File: config.mk
export PLATFORM = ihp-sg13g2
export DESIGN_NAME = fetch_pc_unit
export DESIGN_NICKNAME = d
export VERILOG_FILES = /design/src/rtl/fetch_pc_unit.sv
export SDC_FILE = /design/constraint.sdc
export NUM_CORES = 1
export LEC_CHECK = 0
export BUFFER_PORTS_ARGS = -buffer_cell sg13g2_buf_2
export CORE_MARGIN = 20
export CORE_UTILIZATION = 24
export CTS_CLUSTER_DIAMETER = 120
export DETAILED_ROUTE_END_ITERATION = 12
export GPL_ROUTABILITY_DRIVEN = 1
export PLACE_DENSITY = 0.53
export SETUP_SLACK_MARGIN = 0.2
export SLEW_MARGIN = 20
export SYNTH_ARGS = -nofsm -noshare
export SYNTH_HDL_FRONTEND = slang
export SYNTH_SLANG_ARGS = --single-unit
File: constraint.sdc
create_clock -name clock -period 3.6 [get_ports clock]
set_input_delay 0.18 -clock clock [delete_from_list [all_inputs] [get_ports clock]]
set_output_delay 0.18 -clock clock [all_outputs]
set_load 0.01 [all_outputs]
File: src/rtl/fetch_pc_unit.sv
// rtl/fetch_pc_unit.sv - DLX fetch program counter with debug run-control FSM
// Optional BRANCH_DELAY_SLOT_EN: flush tied low so the delay-slot instruction executes.
module fetch_pc_unit #(
   parameter int                  PC_WIDTH = 32,
   parameter logic [PC_WIDTH-1:0] RESET_PC = '0
) (
   input  logic                clock,
   input  logic                reset_n,
   input  logic                PC_sel,
   input  logic [PC_WIDTH-1:0] branch_target,
   input  logic                jump_sel,
   input  logic [PC_WIDTH-1:0] jump_target,
   input  logic                stall,
   input  logic                halt_instr,
   input  logic                run_req,
   input  logic                step_req,
   input  logic                halt_req,
   output logic [PC_WIDTH-1:0] pc,
   output logic [PC_WIDTH-1:0] pc_plus4,
   output logic                fetch_en,
   output logic                flush,
   output logic [1:0]          run_state,
   output logic                step_done
);

   typedef enum logic [1:0] {
      IDLE   = 2'd0,
      RUN    = 2'd1,
      STEP   = 2'd2,
      HALTED = 2'd3
   } state_t;

   state_t              state_q;
   state_t              state_d;
   logic                advance;
   logic                pc_load;
   logic [PC_WIDTH-1:0] pc_next;

   assign advance  = ((state_q == RUN) || (state_q == STEP)) && !stall;
   // A halt opcode in RUN freezes the pc on the same edge the FSM leaves RUN.
   assign pc_load  = advance && !((state_q == RUN) && halt_instr);
   assign fetch_en = advance;
   assign pc_plus4 = pc + {{(PC_WIDTH-3){1'b0}}, 3'd4};

`ifdef BRANCH_DELAY_SLOT_EN
   assign flush = 1'b0;
`else
   assign flush = advance && (PC_sel || jump_sel);
`endif

   always_comb begin
      pc_next = pc_plus4;
      if (jump_sel) begin
         pc_next = {jump_target[PC_WIDTH-1:2], 2'b00};
      end else if (PC_sel) begin
         pc_next = {branch_target[PC_WIDTH-1:2], 2'b00};
      end
   end

   always_comb begin
      state_d = state_q;
      case (state_q)
         IDLE: begin
            if (step_req) begin
               state_d = STEP;
            end else if (run_req) begin
               state_d = RUN;
            end
         end
         RUN: begin
            if (halt_req || halt_instr) begin
               state_d = HALTED;
            end
         end
         STEP: state_d = IDLE;
         HALTED: begin
            if (step_req) begin
               state_d = STEP;
            end else if (run_req) begin
               state_d = RUN;
            end
         end
         default: state_d = IDLE;
      endcase
   end

   always_ff @(posedge clock) begin
      if (!reset_n) begin
         state_q   <= IDLE;
         pc        <= RESET_PC;
         step_done <= 1'b0;
      end else begin
         state_q   <= state_d;
         step_done <= (state_q == STEP);
         if (pc_load) begin
            pc <= pc_next;
         end
      end
   end

   assign run_state = state_q;

endmodule

# ---- Yosys cells after proc, flatten, opt, wreduce, memory -nomap -nowiden
# Cells that the tools add are included.
dict set report classes {
  addsub 1
  reduce_logical 12
  n_mux 6
  n_eq_ne 5
}
# op n
set ops {}
lappend ops {{$mux W32} 2}
lappend ops {{$add A32 B3 Y32 const B} 1}
lappend ops {{$mux W2} 3}
lappend ops {{$pmux W2 S3} 1}
lappend ops {{$eq A2 B2 Y1 const B} 2}
lappend ops {{$logic_and A1 B1 Y1} 4}
lappend ops {{$logic_or A1 B1 Y1} 3}
lappend ops {{$ne A3 B1 Y1 const B} 1}
lappend ops {{$eq A2 B1 Y1 const B} 1}
lappend ops {{$logic_not A1 Y1} 2}
lappend ops {{$logic_not A2 Y1} 1}
lappend ops {{$ne A2 B1 Y1 const B} 1}
lappend ops {{$reduce_and A2 Y1} 1}
lappend ops {{$reduce_or A2 Y1} 1}
dict set report totals {
  regBits 35
  out_inout_bits 69
  word_cells 27
  inputBits 73
}

# ---- Depth between registers and ports, before layout
# Gate-level depths: netlist of the first run.
dict set report logic_depth {
  ltp_word 4
  depth_mapped 8
  mapped_depth_nobuf 6
}

# ---- Least setup slack after synthesis of the first run
# Ideal clock, no wire load.
dict set report synth_path {
  path_type {register -> output}
  startpoint {reg pc[2]}
  endpoint {out pc_plus4[31]}
  t_arrival_ns 1.255
  path_buffers 2
  stages_incl_launch_ff 8
  setup_slack_ns 2.165
  t_required_ns 3.420
  cell_sequence {dfrbpq_1 -> nand4_1 -> buf_4 -> nor4_2 -> and4_1 -> buf_2 -> nand2_1 -> xnor2_1}
}
dict set report synth_between {
  elab_chain_cells 1
}
# item line_no
set synth_rtl {}
lappend synth_rtl {{from (decl)} 18} ;# output logic [PC_WIDTH-1:0] pc,
lappend synth_rtl {{from (signal assigned)} 96} ;# pc <= pc_next;
lappend synth_rtl {{$add A32 B3 Y32} 43} ;# assign pc_plus4 = pc + {{(PC_WIDTH-3){1'b0}}, 3'd4};
lappend synth_rtl {{to (decl)} 19} ;# output logic [PC_WIDTH-1:0] pc_plus4,
# Every way passes these cells.

# ---- Final worst setup path of the first run
dict set report layout_path {
  startpoint {reg pc[2]}
  endpoint {out pc_plus4[24]}
}
# The elaborated chain is that of the path after synthesis.

==> run_summary.xml, run 1 <==
<?xml version="1.0" encoding="UTF-8"?>
<metrics>
  <group name="global_routing">
    <metric name="initial_antenna_violation_count" unit="">0</metric>
    <metric name="gr-usage-all-layers" unit="%">6.406</metric>
    <metric name="grt_max_degree" unit="">9</metric>
    <metric name="grt_pass1_wl" unit="mm">23.72</metric>
    <metric name="grt_pass1_vias" unit="">3185</metric>
    <metric name="remaining_global_route_overflow" unit="">0</metric>
  </group>
  <group name="power">
    <metric name="power_frac_comb" unit="%">16.5</metric>
    <metric name="p_int" unit="mW">0.7902</metric>
    <metric name="power.density_cell_area" unit="mW/mm²">157.0</metric>
    <metric name="vdd.ir_drop.worst" unit="V">0.004747</metric>
    <metric name="p_leak" unit="nW">812.9</metric>
    <metric name="pwr-share-seq" unit="%">53.5</metric>
    <metric name="switching_share" unit="%">22.18</metric>
    <metric name="power.net_switching" unit="mW">0.2254</metric>
    <metric name="clockPowerShare" unit="%">30.0</metric>
  </group>
  <group name="floorplanning">
    <metric name="core-area" unit="mm²">0.01920</metric>
    <metric name="die_area" unit="mm²">0.03303</metric>
    <metric name="initial_utilization" unit="%">25.11</metric>
    <metric name="row_count" unit="">36</metric>
    <metric name="die_x" unit="µm">181.8</metric>
    <metric name="tap_cells" unit="">0</metric>
    <metric name="num_io_pins" unit="">142</metric>
    <metric name="dieHeight" unit="µm">181.8</metric>
  </group>
  <group name="timing">
    <metric name="tns" unit="ns">0</metric>
    <metric name="rsz0062_at_grt" unit="">false</metric>
    <metric name="maxClockFrequency" unit="MHz">495.1</metric>
    <metric name="setup_violations" unit="">0</metric>
    <metric name="finalCritPeriodShare" unit="%">56.10</metric>
    <metric name="worst_slew_margin_rel" unit="%">83.21</metric>
    <metric name="max_slew.worst_pin.slew" unit="ns">0.4211</metric>
    <metric name="final_max_slew_violation_count" unit="">0</metric>
    <metric name="min_period" unit="ns">2.020</metric>
    <metric name="fanout_violations" unit="">0</metric>
    <metric name="final-hold-violation-count" unit="">0</metric>
    <metric name="setup_ws_final" unit="ns">1.580</metric>
    <metric name="finClkSkew" unit="ns">0.002830</metric>
  </group>
  <group name="finish">
    <metric name="layout.cells.most_common" unit="">buf_2</metric>
    <metric name="layout_common_cells" unit="">buf_2, o21ai_1, dfrbpq_1, tiehi, buf_1</metric>
    <metric name="antenna_cells_inserted" unit="">0</metric>
    <metric name="finalNetCount" unit="">610</metric>
    <metric name="drive_gt1_share" unit="%">27.12</metric>
    <metric name="n_fill_cell" unit="">1351</metric>
    <metric name="area_growth_syn_to_layout" unit="%">34.24</metric>
    <metric name="final_core_utilization" unit="%">33.71</metric>
  </group>
  <group name="routing">
    <metric name="routed-via-count" unit="">3046</metric>
    <metric name="dr_wl_metal3" unit="mm">7.566</metric>
    <metric name="drtIter0Drc" unit="">113</metric>
    <metric name="antenna_violating_nets_post_route" unit="">0</metric>
    <metric name="routedWlPerCell" unit="µm">29.39</metric>
    <metric name="drcViolationCount" unit="">0</metric>
    <metric name="viasPerCell" unit="">5.620</metric>
    <metric name="totalWireLength" unit="mm">15.93</metric>
    <metric name="first_pass_iters" unit="">4</metric>
    <metric name="route.layer.metal2.wl" unit="mm">8.106</metric>
    <metric name="metal4WireLength" unit="µm">252</metric>
  </group>
  <group name="setup_path">
    <metric name="cp-end-kind" unit="">output port</metric>
    <metric name="cp_data_required_time" unit="ns">3.42</metric>
    <metric name="crit_fanout" unit="">8</metric>
    <metric name="r2r_start" unit="">pc[2]</metric>
    <metric name="timing.critical_path.arrival" unit="ns">1.84</metric>
    <metric name="worst-setup-path-type" unit="">flop to output port</metric>
    <metric name="startpoint" unit="">pc[2]</metric>
    <metric name="timing.critical_path.from_type" unit="">flop</metric>
  </group>
  <group name="yosys">
    <metric name="synth_cell_types" unit="">35</metric>
    <metric name="synth_flop_cell" unit="">dfrbpq_1</metric>
    <metric name="synth.yosys.seq_area_share" unit="%">33.53</metric>
    <metric name="synth-warning-count" unit="">1</metric>
    <metric name="synth.cell_area" unit="mm²">0.004823</metric>
    <metric name="number_of_instances_in_the_synthesized_netlist" unit="">356</metric>
    <metric name="ys_seq_elements" unit="">33</metric>
    <metric name="synth.avg_cell_area" unit="µm²">13.55</metric>
  </group>
  <group name="clock_network">
    <metric name="post_cts_hold_buffer_count" unit="">0</metric>
    <metric name="tritoncts.num_buffers" unit="">9</metric>
    <metric name="root_buffer" unit="">buf_8</metric>
    <metric name="cts_tree" unit="">done</metric>
    <metric name="clock_sinks" unit="">33</metric>
    <metric name="clk-insertion-delay-late" unit="ns">0.17</metric>
    <metric name="path_clk_slew" unit="ns">0.03</metric>
    <metric name="max-clock-path-buffers" unit="">2</metric>
    <metric name="htree_levels" unit="">3</metric>
    <metric name="cts_setup_buffers" unit="">0</metric>
    <metric name="postCtsResizedCells" unit="">0</metric>
  </group>
  <group name="placed_design">
    <metric name="number_of_buffers_inserted_by_port_buffering" unit="">133</metric>
    <metric name="pre_cts_slack" unit="ns">1.727</metric>
    <metric name="detailed_place_hpwl" unit="mm">13.17</metric>
    <metric name="routabilityCongestion" unit="">0.5565</metric>
  </group>
  <group name="hold_path">
    <metric name="launch_point_of_the_worst_hold_path" unit="">halt_req</metric>
    <metric name="timing.hold.worst.class" unit="">primary input to flop</metric>
  </group>
  <group name="job">
    <metric name="max_cap_violations" unit="">0</metric>
  </group>
  <group name="outcome">
    <metric name="run_status" unit="">complete, no violations</metric>
  </group>
</metrics>
## Yosys cell counts (2+ instances only)
library cell  instances  area, µm²
xor2_1               12      174.2
o21ai_1              47      426.4
inv_1                14      76.20
nand2b_1             17      154.2
xnor2_1              17      246.8
a22oi_1              18      195.3
nor3_1               12      108.9
nand3b_1              2      25.40
nand4_1               8      87.09
nor4_1                6      65.32
and2_1                9      81.65
nor2b_1               4      36.29
mux2_1                3      54.43
a21oi_1              21      190.5
nand2_1              21      152.4
or2_1                 4      36.29
buf_4                 5      72.58
a221oi_1             12      174.2
buf_2                 3      27.22
or3_1                 2      25.40
and4_1                3      43.55
dfrbpq_1             33       1617
buf_1                20      145.2
buf_8                 2      47.17
nand3_1              15      136.1
nor2_1               29      210.5
a21o_1                9      114.3
## stage by stage
stage	hold WS (ns)	total power [mW]	instances	cell area [µm²]
2_1_floorplan	0.3161	0.6355	391	5077
3_3_place_gp	0.3436	0.7149	526	6223
3_5_place_dp	0.3518	0.7175	526	6223
4_1_cts	0.2027	1.027	542	6474
5_1_grt	0.2073	1.062	542	6474
6_report	0.2163	1.016	542	6474
## registers in the layout, summed over array words and instances, names as in the netlist
register and flops:
run_state 2, pc 30, step_done 1
## critical path, stage by stage, from the launching register on
cell	delay [ns]
dfrbpq_1	0.26
nand4_1	0.33
buf_1	0.22
nor4_1	0.30
nand4_1	0.31
xnor2_1	0.15
buf_2	0.10
## kinds of logic after synthesis
| group | Yosys count | share of synthesized area (%) |
|---|---|---|
| flops | 33 | 33.53 |
| mux | 3 | 1.129 |
| other cells | 2 | 0.3010 |
| buf+inv | 44 | 7.638 |
| xor+xnor | 29 | 8.730 |
| simple gates | 138 | 25.85 |
| compound gates | 107 | 22.83 |
## layer usage
metal   GRT usage, %  share of wire, %  vias up
Metal1             -                 -     1620
Metal3         10.92                47       56
Metal2         15.16                51     1368
Metal5             0             0.038        -
Metal4             0               1.6        2
## layout make-up
type | instances | area (µm²) | area share (%)
multi-input cells | 277 | 2823 | 43.61
flip-flops and latches | 33 | 1617 | 24.97
repair buffers | 165 | 1439 | 22.23
tie cells | 37 | 268.5 | 4.148
clock buffers | 9 | 212.3 | 3.279
inverters | 14 | 76.20 | 1.177
clock inverters | 7 | 38.10 | 0.5886
## worst paths after layout
| path | endpoint | slack [ns] | depth (start not counted) |
|---|---|---|---|
| worst min-delay path | run_state[1] | 0.22 | 3 |
| worst max-delay path | pc_plus4[24] | 1.58 | 6 |
| worst min register to register | pc[29] | 0.35 | 2 |
| worst max register to register | pc[24] | 1.72 | 7 |
## power by group through the flow
| stage | Sequential (mW) | Combinational (mW) | Clock [mW] |
|---|---|---|---|
| 6_report | 0.544 | 0.168 | 0.305 |
| 5_1_grt | 0.547 | 0.187 | 0.328 |
| 4_1_cts | 0.544 | 0.170 | 0.313 |
| 3_5_place_dp | 0.548 | 0.169 | 0 |
| 3_3_place_gp | 0.548 | 0.167 | 0 |
| 2_1_floorplan | 0.547 | 0.0884 | 0 |
Note: power is estimated with default switching activity, not from simulation.
==> inputs of run 2 (changes only) <==
--- a/config.mk
+++ b/config.mk
@@ -11,7 +11,7 @@
 export CTS_CLUSTER_DIAMETER = 120
 export DETAILED_ROUTE_END_ITERATION = 12
 export GPL_ROUTABILITY_DRIVEN = 1
-export PLACE_DENSITY = 0.53
+export PLACE_DENSITY = 0.55
 export SETUP_SLACK_MARGIN = 0.2
 export SLEW_MARGIN = 20
 export SYNTH_ARGS = -nofsm -noshare
==> constraint.sdc (replaced) <==
create_clock -name clock -period 1.69 [get_ports clock]
set_input_delay 0.0845 -clock clock [delete_from_list [all_inputs] [get_ports clock]]
set_output_delay 0.0845 -clock clock [all_outputs]
set_load 0.01 [all_outputs]
==> run 2 against run 1 <==
  * Sequential power is 110% higher
  * Final area is 8.4% higher
  * Critical path depth is 1 higher
  * Wire length is 1.5% higher
  * Utilization is 2.8 points higher
  * Cell count is 9.2% higher
  * Flip-flop and latch count stayed put
  * Largest cell class unchanged
  * First-iteration DRC count is 70% higher
==> run_summary.xml, run 2 (synthesized netlist as in run 1, its figures left out) <==
<?xml version="1.0" encoding="UTF-8"?>
<metrics>
  <group name="routing">
    <metric name="routedWlPerCell" unit="µm">27.31</metric>
    <metric name="drtIter0Drc" unit="">192</metric>
    <metric name="first_pass_iters" unit="">4</metric>
    <metric name="dr_wl_metal3" unit="mm">7.080</metric>
    <metric name="drcViolationCount" unit="">0</metric>
    <metric name="metal4WireLength" unit="µm">282</metric>
    <metric name="viasPerCell" unit="">5.416</metric>
    <metric name="totalWireLength" unit="mm">16.17</metric>
    <metric name="antenna_violating_nets_post_route" unit="">0</metric>
    <metric name="routed-via-count" unit="">3206</metric>
    <metric name="route.layer.metal2.wl" unit="mm">8.803</metric>
  </group>
  <group name="finish">
    <metric name="area_growth_syn_to_layout" unit="%">45.45</metric>
    <metric name="largest_register" unit="">pc</metric>
    <metric name="multi_input_comb_area" unit="mm²">0.002899</metric>
    <metric name="largest_reg_flops" unit="">30</metric>
    <metric name="layout.cells.most_common" unit="">buf_2</metric>
    <metric name="drive_gt1_share" unit="%">31.42</metric>
    <metric name="antenna_cells_inserted" unit="">0</metric>
    <metric name="final_core_utilization" unit="%">36.53</metric>
    <metric name="n_fill_cell" unit="">1321</metric>
    <metric name="regArea" unit="mm²">0.001633</metric>
    <metric name="layout_common_cells" unit="">buf_2, buf_1, o21ai_1, tiehi, nor2_1</metric>
    <metric name="finalNetCount" unit="">660</metric>
  </group>
  <group name="timing">
    <metric name="setup_violations" unit="">0</metric>
    <metric name="maxClockFrequency" unit="MHz">674.3</metric>
    <metric name="final-hold-violation-count" unit="">0</metric>
    <metric name="min_period" unit="ns">1.483</metric>
    <metric name="worst_slew_margin_rel" unit="%">87.06</metric>
    <metric name="rsz0062_at_grt" unit="">true</metric>
    <metric name="finalCritPeriodShare" unit="%">87.75</metric>
    <metric name="max_slew.worst_pin.slew" unit="ns">0.3246</metric>
    <metric name="tns" unit="ns">0</metric>
    <metric name="final_max_slew_violation_count" unit="">0</metric>
    <metric name="finClkSkew" unit="ns">0.003626</metric>
    <metric name="fanout_violations" unit="">0</metric>
  </group>
  <group name="setup_path">
    <metric name="critical_path_buf_inv_count" unit="">3</metric>
    <metric name="timing.critical_path.from_type" unit="">flop</metric>
    <metric name="critical_path.cell_chain" unit="">nand4_1 -&gt; buf_2 -&gt; buf_8 -&gt; or4_2 -&gt; or3_1 -&gt; xnor2_1 -&gt; buf_2</metric>
    <metric name="timing.critical_path.mode_cell" unit="">buf_2</metric>
    <metric name="cp_top_family" unit="">simple AND/OR/NAND/NOR gates</metric>
    <metric name="crit_fanout" unit="">5</metric>
    <metric name="timing.critical_path.arrival" unit="ns">1.40</metric>
    <metric name="critical-path-slowest-cell" unit="">or4_2</metric>
    <metric name="cp-end-kind" unit="">output port</metric>
    <metric name="ff2ff_setup_slack" unit="ns">0.23</metric>
    <metric name="r2r_start" unit="">pc[4]</metric>
    <metric name="reg2reg_depth" unit="">9</metric>
    <metric name="cp_data_required_time" unit="ns">1.61</metric>
    <metric name="crit_path_max_incr_delay" unit="ns">0.29</metric>
    <metric name="worstReg2RegEnd" unit="">pc[20]</metric>
    <metric name="worst-setup-path-type" unit="">flop to output port</metric>
  </group>
  <group name="power">
    <metric name="vdd.ir_drop.worst" unit="V">0.004156</metric>
    <metric name="power_frac_comb" unit="%">17.4</metric>
    <metric name="clockPowerShare" unit="%">29.8</metric>
    <metric name="p_leak" unit="nW">786.3</metric>
    <metric name="switching_share" unit="%">22.41</metric>
    <metric name="pwr-share-seq" unit="%">52.7</metric>
    <metric name="p_int" unit="mW">1.697</metric>
    <metric name="power.net_switching" unit="mW">0.4905</metric>
    <metric name="power.density_cell_area" unit="mW/mm²">312.0</metric>
  </group>
  <group name="placed_design">
    <metric name="routabilityCongestion" unit="">0.5564</metric>
    <metric name="number_of_buffers_inserted_by_port_buffering" unit="">133</metric>
    <metric name="detailed_place_hpwl" unit="mm">13.19</metric>
  </group>
  <group name="global_routing">
    <metric name="grt_pass1_wl" unit="mm">23.72</metric>
    <metric name="gr-usage-all-layers" unit="%">6.403</metric>
    <metric name="grt_max_degree" unit="">9</metric>
    <metric name="grt_pass1_vias" unit="">3249</metric>
    <metric name="remaining_global_route_overflow" unit="">0</metric>
    <metric name="initial_antenna_violation_count" unit="">0</metric>
  </group>
  <group name="floorplanning">
    <metric name="core-area" unit="mm²">0.01920</metric>
    <metric name="dieHeight" unit="µm">181.8</metric>
    <metric name="row_count" unit="">36</metric>
    <metric name="num_io_pins" unit="">142</metric>
    <metric name="die_area" unit="mm²">0.03303</metric>
    <metric name="initial_utilization" unit="%">25.11</metric>
    <metric name="tap_cells" unit="">0</metric>
    <metric name="die_x" unit="µm">181.8</metric>
  </group>
  <group name="hold_path">
    <metric name="timing.hold.worst.class" unit="">primary input to flop</metric>
    <metric name="hold-path-endpoint" unit="">run_state[1]</metric>
    <metric name="launch_point_of_the_worst_hold_path" unit="">step_req</metric>
    <metric name="timing.hold.worst_path_depth" unit="">3</metric>
  </group>
  <group name="clock_network">
    <metric name="cts_tree" unit="">done</metric>
    <metric name="tritoncts.num_buffers" unit="">9</metric>
    <metric name="htree_levels" unit="">3</metric>
    <metric name="clk-insertion-delay-late" unit="ns">0.17</metric>
    <metric name="root_buffer" unit="">buf_8</metric>
    <metric name="clock_sinks" unit="">33</metric>
    <metric name="post_cts_hold_buffer_count" unit="">0</metric>
    <metric name="path_clk_slew" unit="ns">0.03</metric>
    <metric name="max-clock-path-buffers" unit="">2</metric>
  </group>
  <group name="job">
    <metric name="max_cap_violations" unit="">0</metric>
  </group>
  <group name="outcome">
    <metric name="run_status" unit="">complete, no violations</metric>
  </group>
</metrics>
## run 2: layout make-up
cell class | instances | share of cell area, %
inverters | 14 | 1.086
clock inverters | 7 | 0.5432
multi-input cells | 277 | 41.33
flip-flops and latches | 33 | 23.28
clock buffers | 9 | 3.026
repair buffers | 215 | 26.90
tie cells | 37 | 3.828
## run 2: per-stage QoR
step / setup slack [ns] / power, mW / hold WS [ns] / std cells / cell area (µm²)
after floorplan: 0.3245 / 1.354 / 0.2095 / 391 / 5077
final: 0.2070 / 2.189 / 0.1297 / 592 / 7014
after global placement: 0.1242 / 1.531 / 0.3015 / 539 / 6340
after detailed placement: 0.08804 / 1.536 / 0.3089 / 539 / 6340
after CTS: 0.2003 / 2.203 / 0.1168 / 573 / 6811
after global routing: 0.1198 / 2.275 / 0.1257 / 592 / 7014
## run 2: worst reg2reg max path: cells and delay by family (launching register included)
| family | cells | stage delay, ns |
|---|---|---|
| compound gates | 2 | 0.18 |
| buf+inv | 3 | 0.32 |
| flops | 1 | 0.20 |
| simple gates | 4 | 0.64 |
## run 2: repair_timing
action,CTS,global route
setup endpoints to repair,38,40
pin swaps,9,18
setup buffers,18,19
gates resized for setup,18,14
## run 2: worst max path at each step
stage / from / end / cells past startpoint
floorplan: pc[2] / pc[17] / 7
global placement: pc[3] / pc[19] / 8
detailed placement: pc[3] / pc[23] / 8
CTS: pc[3] / pc_plus4[20] / 7
global route: pc[4] / pc_plus4[29] / 8
finish: pc[4] / pc_plus4[20] / 7
## run 2: layer usage
| metal | vias to the layer above | track usage, % | share of wire, % |
|---|---|---|---|
| Metal1 | 1720 | - | - |
| Metal2 | 1420 | 16.08 | 54 |
| Metal3 | 66 | 10.14 | 44 |
| Metal5 | - | 0 | 0 |
| Metal4 | 0 | 0.08109 | 1.7 |
## run 2: power groups by stage
stage          logic (mW)  registers, mW  clock network, mW
3_5_place_dp        0.374           1.16                  0
2_1_floorplan       0.188           1.17                  0
4_1_cts             0.376           1.16              0.672
6_report            0.382           1.15              0.653
3_3_place_gp        0.370           1.16                  0
5_1_grt             0.423           1.16              0.693
==> inputs of run 3 (changes only) <==
--- a/config.mk
+++ b/config.mk
@@ -12,6 +12,7 @@
 export DETAILED_ROUTE_END_ITERATION = 12
 export GPL_ROUTABILITY_DRIVEN = 1
 export PLACE_DENSITY = 0.55
+export RECOVER_POWER = 25
 export SETUP_SLACK_MARGIN = 0.2
 export SLEW_MARGIN = 20
 export SYNTH_ARGS = -nofsm -noshare
==> run 3 against run 2 <==
  * Final area shrank 0.57%
  * Cell count is the same
  * Clock power is essentially flat
  * Combinational power shrank 1%
  * Power shrank 0.41%
  * Largest cell class unchanged
==> run_summary.xml, run 3 (synthesized netlist as in run 1, its figures left out) <==
<?xml version="1.0" encoding="UTF-8"?>
<metrics>
  <group name="finish">
    <metric name="n_fill_cell" unit="">1321</metric>
    <metric name="layout.cells.most_common" unit="">buf_2</metric>
    <metric name="finalNetCount" unit="">660</metric>
    <metric name="largest_reg_flops" unit="">30</metric>
    <metric name="layout_common_cells" unit="">buf_2, buf_1, o21ai_1, tiehi, nor2_1</metric>
    <metric name="regArea" unit="mm²">0.001628</metric>
    <metric name="antenna_cells_inserted" unit="">0</metric>
    <metric name="largest_register" unit="">pc</metric>
    <metric name="multi_input_comb_area" unit="mm²">0.002899</metric>
    <metric name="area_growth_syn_to_layout" unit="%">44.62</metric>
    <metric name="drive_gt1_share" unit="%">27.70</metric>
    <metric name="final_core_utilization" unit="%">36.32</metric>
  </group>
  <group name="timing">
    <metric name="rsz0062_at_grt" unit="">true</metric>
    <metric name="fanout_violations" unit="">0</metric>
    <metric name="worst_slew_margin_rel" unit="%">86.94</metric>
    <metric name="min_period" unit="ns">1.501</metric>
    <metric name="tns" unit="ns">0</metric>
    <metric name="final_max_slew_violation_count" unit="">0</metric>
    <metric name="setup_violations" unit="">0</metric>
    <metric name="final-hold-violation-count" unit="">0</metric>
    <metric name="finalCritPeriodShare" unit="%">88.83</metric>
    <metric name="maxClockFrequency" unit="MHz">666.2</metric>
    <metric name="max_slew.worst_pin.slew" unit="ns">0.3275</metric>
    <metric name="finClkSkew" unit="ns">0.003327</metric>
  </group>
  <group name="routing">
    <metric name="drcViolationCount" unit="">0</metric>
    <metric name="routedWlPerCell" unit="µm">27.33</metric>
    <metric name="route.layer.metal2.wl" unit="mm">8.792</metric>
    <metric name="totalWireLength" unit="mm">16.18</metric>
    <metric name="antenna_violating_nets_post_route" unit="">0</metric>
    <metric name="metal4WireLength" unit="µm">292</metric>
    <metric name="dr_wl_metal3" unit="mm">7.094</metric>
    <metric name="routed-via-count" unit="">3206</metric>
    <metric name="viasPerCell" unit="">5.416</metric>
    <metric name="first_pass_iters" unit="">4</metric>
    <metric name="drtIter0Drc" unit="">143</metric>
  </group>
  <group name="global_routing">
    <metric name="grt_pass1_wl" unit="mm">23.72</metric>
    <metric name="remaining_global_route_overflow" unit="">0</metric>
    <metric name="gr-usage-all-layers" unit="%">6.403</metric>
    <metric name="grt_pass1_vias" unit="">3249</metric>
    <metric name="initial_antenna_violation_count" unit="">0</metric>
    <metric name="grt_max_degree" unit="">9</metric>
  </group>
  <group name="clock_network">
    <metric name="cts_tree" unit="">done</metric>
    <metric name="htree_levels" unit="">3</metric>
    <metric name="clock_sinks" unit="">33</metric>
    <metric name="tritoncts.num_buffers" unit="">9</metric>
    <metric name="max-clock-path-buffers" unit="">2</metric>
    <metric name="post_cts_hold_buffer_count" unit="">0</metric>
    <metric name="clk-insertion-delay-late" unit="ns">0.17</metric>
    <metric name="path_clk_slew" unit="ns">0.03</metric>
    <metric name="root_buffer" unit="">buf_8</metric>
  </group>
  <group name="floorplanning">
    <metric name="die_x" unit="µm">181.8</metric>
    <metric name="row_count" unit="">36</metric>
    <metric name="tap_cells" unit="">0</metric>
    <metric name="core-area" unit="mm²">0.01920</metric>
    <metric name="initial_utilization" unit="%">25.11</metric>
    <metric name="num_io_pins" unit="">142</metric>
    <metric name="die_area" unit="mm²">0.03303</metric>
    <metric name="dieHeight" unit="µm">181.8</metric>
  </group>
  <group name="hold_path">
    <metric name="timing.hold.worst.class" unit="">primary input to flop</metric>
    <metric name="launch_point_of_the_worst_hold_path" unit="">step_req</metric>
    <metric name="timing.hold.worst_path_depth" unit="">3</metric>
  </group>
  <group name="setup_path">
    <metric name="r2r_start" unit="">pc[13]</metric>
    <metric name="timing.critical_path.arrival" unit="ns">1.42</metric>
    <metric name="timing.critical_path.mode_cell" unit="">buf_2</metric>
    <metric name="critical_path_buf_inv_count" unit="">3</metric>
    <metric name="critical-path-slowest-cell" unit="">or4_2</metric>
    <metric name="critical_path.cell_chain" unit="">nand4_1 -&gt; buf_2 -&gt; buf_8 -&gt; or4_2 -&gt; or3_1 -&gt; xnor2_1 -&gt; buf_2</metric>
    <metric name="timing.critical_path.from_type" unit="">flop</metric>
    <metric name="cp_top_family" unit="">simple AND/OR/NAND/NOR gates</metric>
    <metric name="reg2reg_depth" unit="">11</metric>
    <metric name="cp_num_cells" unit="">7</metric>
    <metric name="worst-setup-path-type" unit="">flop to output port</metric>
    <metric name="cp-end-kind" unit="">output port</metric>
    <metric name="cp_data_required_time" unit="ns">1.61</metric>
    <metric name="startpoint" unit="">pc[4]</metric>
    <metric name="crit_fanout" unit="">5</metric>
    <metric name="crit_path_max_incr_delay" unit="ns">0.29</metric>
  </group>
  <group name="placed_design">
    <metric name="number_of_buffers_inserted_by_port_buffering" unit="">133</metric>
    <metric name="routabilityCongestion" unit="">0.5564</metric>
    <metric name="detailed_place_hpwl" unit="mm">13.19</metric>
  </group>
  <group name="power">
    <metric name="power_frac_comb" unit="%">17.3</metric>
    <metric name="p_int" unit="mW">1.691</metric>
    <metric name="p_leak" unit="nW">788.0</metric>
    <metric name="vdd.ir_drop.worst" unit="V">0.004154</metric>
    <metric name="switching_share" unit="%">22.39</metric>
    <metric name="power.net_switching" unit="mW">0.4880</metric>
    <metric name="power.density_cell_area" unit="mW/mm²">312.5</metric>
    <metric name="clockPowerShare" unit="%">29.8</metric>
    <metric name="pwr-share-seq" unit="%">52.9</metric>
  </group>
  <group name="outcome">
    <metric name="run_status" unit="">complete, no violations</metric>
  </group>
  <group name="job">
    <metric name="max_cap_violations" unit="">0</metric>
  </group>
</metrics>
run 3: changes by cell type in the layout (fill, tap and decap cells not counted):
cell / before / now
buf_1: 65 / 84
buf_2: 145 / 126
dfrbpq_1: 24 / 27
dfrbpq_2: 9 / 6
run 3: final timing paths:
| check | to | slack (ns) |
|---|---|---|
| hold reg to reg | pc[16] | 0.34 |
| hold / removal | run_state[1] | 0.13 |
| setup / recovery | pc_plus4[20] | 0.19 |
| setup reg to reg | pc[23] | 0.21 |
run 3: power by group through the flow:
| stage | registers (mW) | clock network [mW] | logic, mW |
|---|---|---|---|
| detailed placement | 1.16 | 0 | 0.374 |
| floorplan | 1.17 | 0 | 0.188 |
| global placement | 1.16 | 0 | 0.370 |
| global route | 1.16 | 0.693 | 0.418 |
| finish | 1.15 | 0.650 | 0.377 |
| CTS | 1.16 | 0.672 | 0.376 |
run 3: what timing repair did:
item | in CTS | in global routing
setup endpoints to repair | 38 | 40
setup buffers | 18 | 19
pin swaps | 9 | 18
gates resized for setup | 18 | 14
run 3: final cells by class:
class,count,area share (%)
multi-input combinational,277,41.57
timing repair buffer,215,26.56
sequential,33,23.34
tie,37,3.850
clock buffer,9,3.044
inverter,14,1.093
clock inverter,7,0.5463
run 3: worst register-to-register path, stage delays in order, from the launching register on:
cell and delay [ns]:
dfrbpq_1 0.24, nand4_1 0.11, buf_2 0.12, nor4_2 0.17, buf_2 0.14, buf_2 0.08, nand3_1 0.09, buf_4 0.11
buf_1 0.07, a21o_1 0.10, a22oi_1 0.08, nor2_1 0.05
run 3: through the flow:
step	instances	area, µm²	total power, mW	hold slack (ns)	worst slack (ns)
after floorplan	391	5077	1.354	0.2095	0.3245
after global placement	539	6340	1.531	0.3015	0.1242
after detailed placement	539	6340	1.536	0.3089	0.08804
after CTS	573	6811	2.203	0.1168	0.2003
after global routing	592	6975	2.268	0.1257	0.07774
final	592	6975	2.180	0.1299	0.1888
run 3: per-layer routing:
metal   vias up  part of all wire, %  GRT usage [%]
Metal5        -                    0              0
Metal4        0                  1.8        0.08109
Metal3       65                   44          10.14
Metal2     1423                   54          16.08
Metal1     1718                    -              -
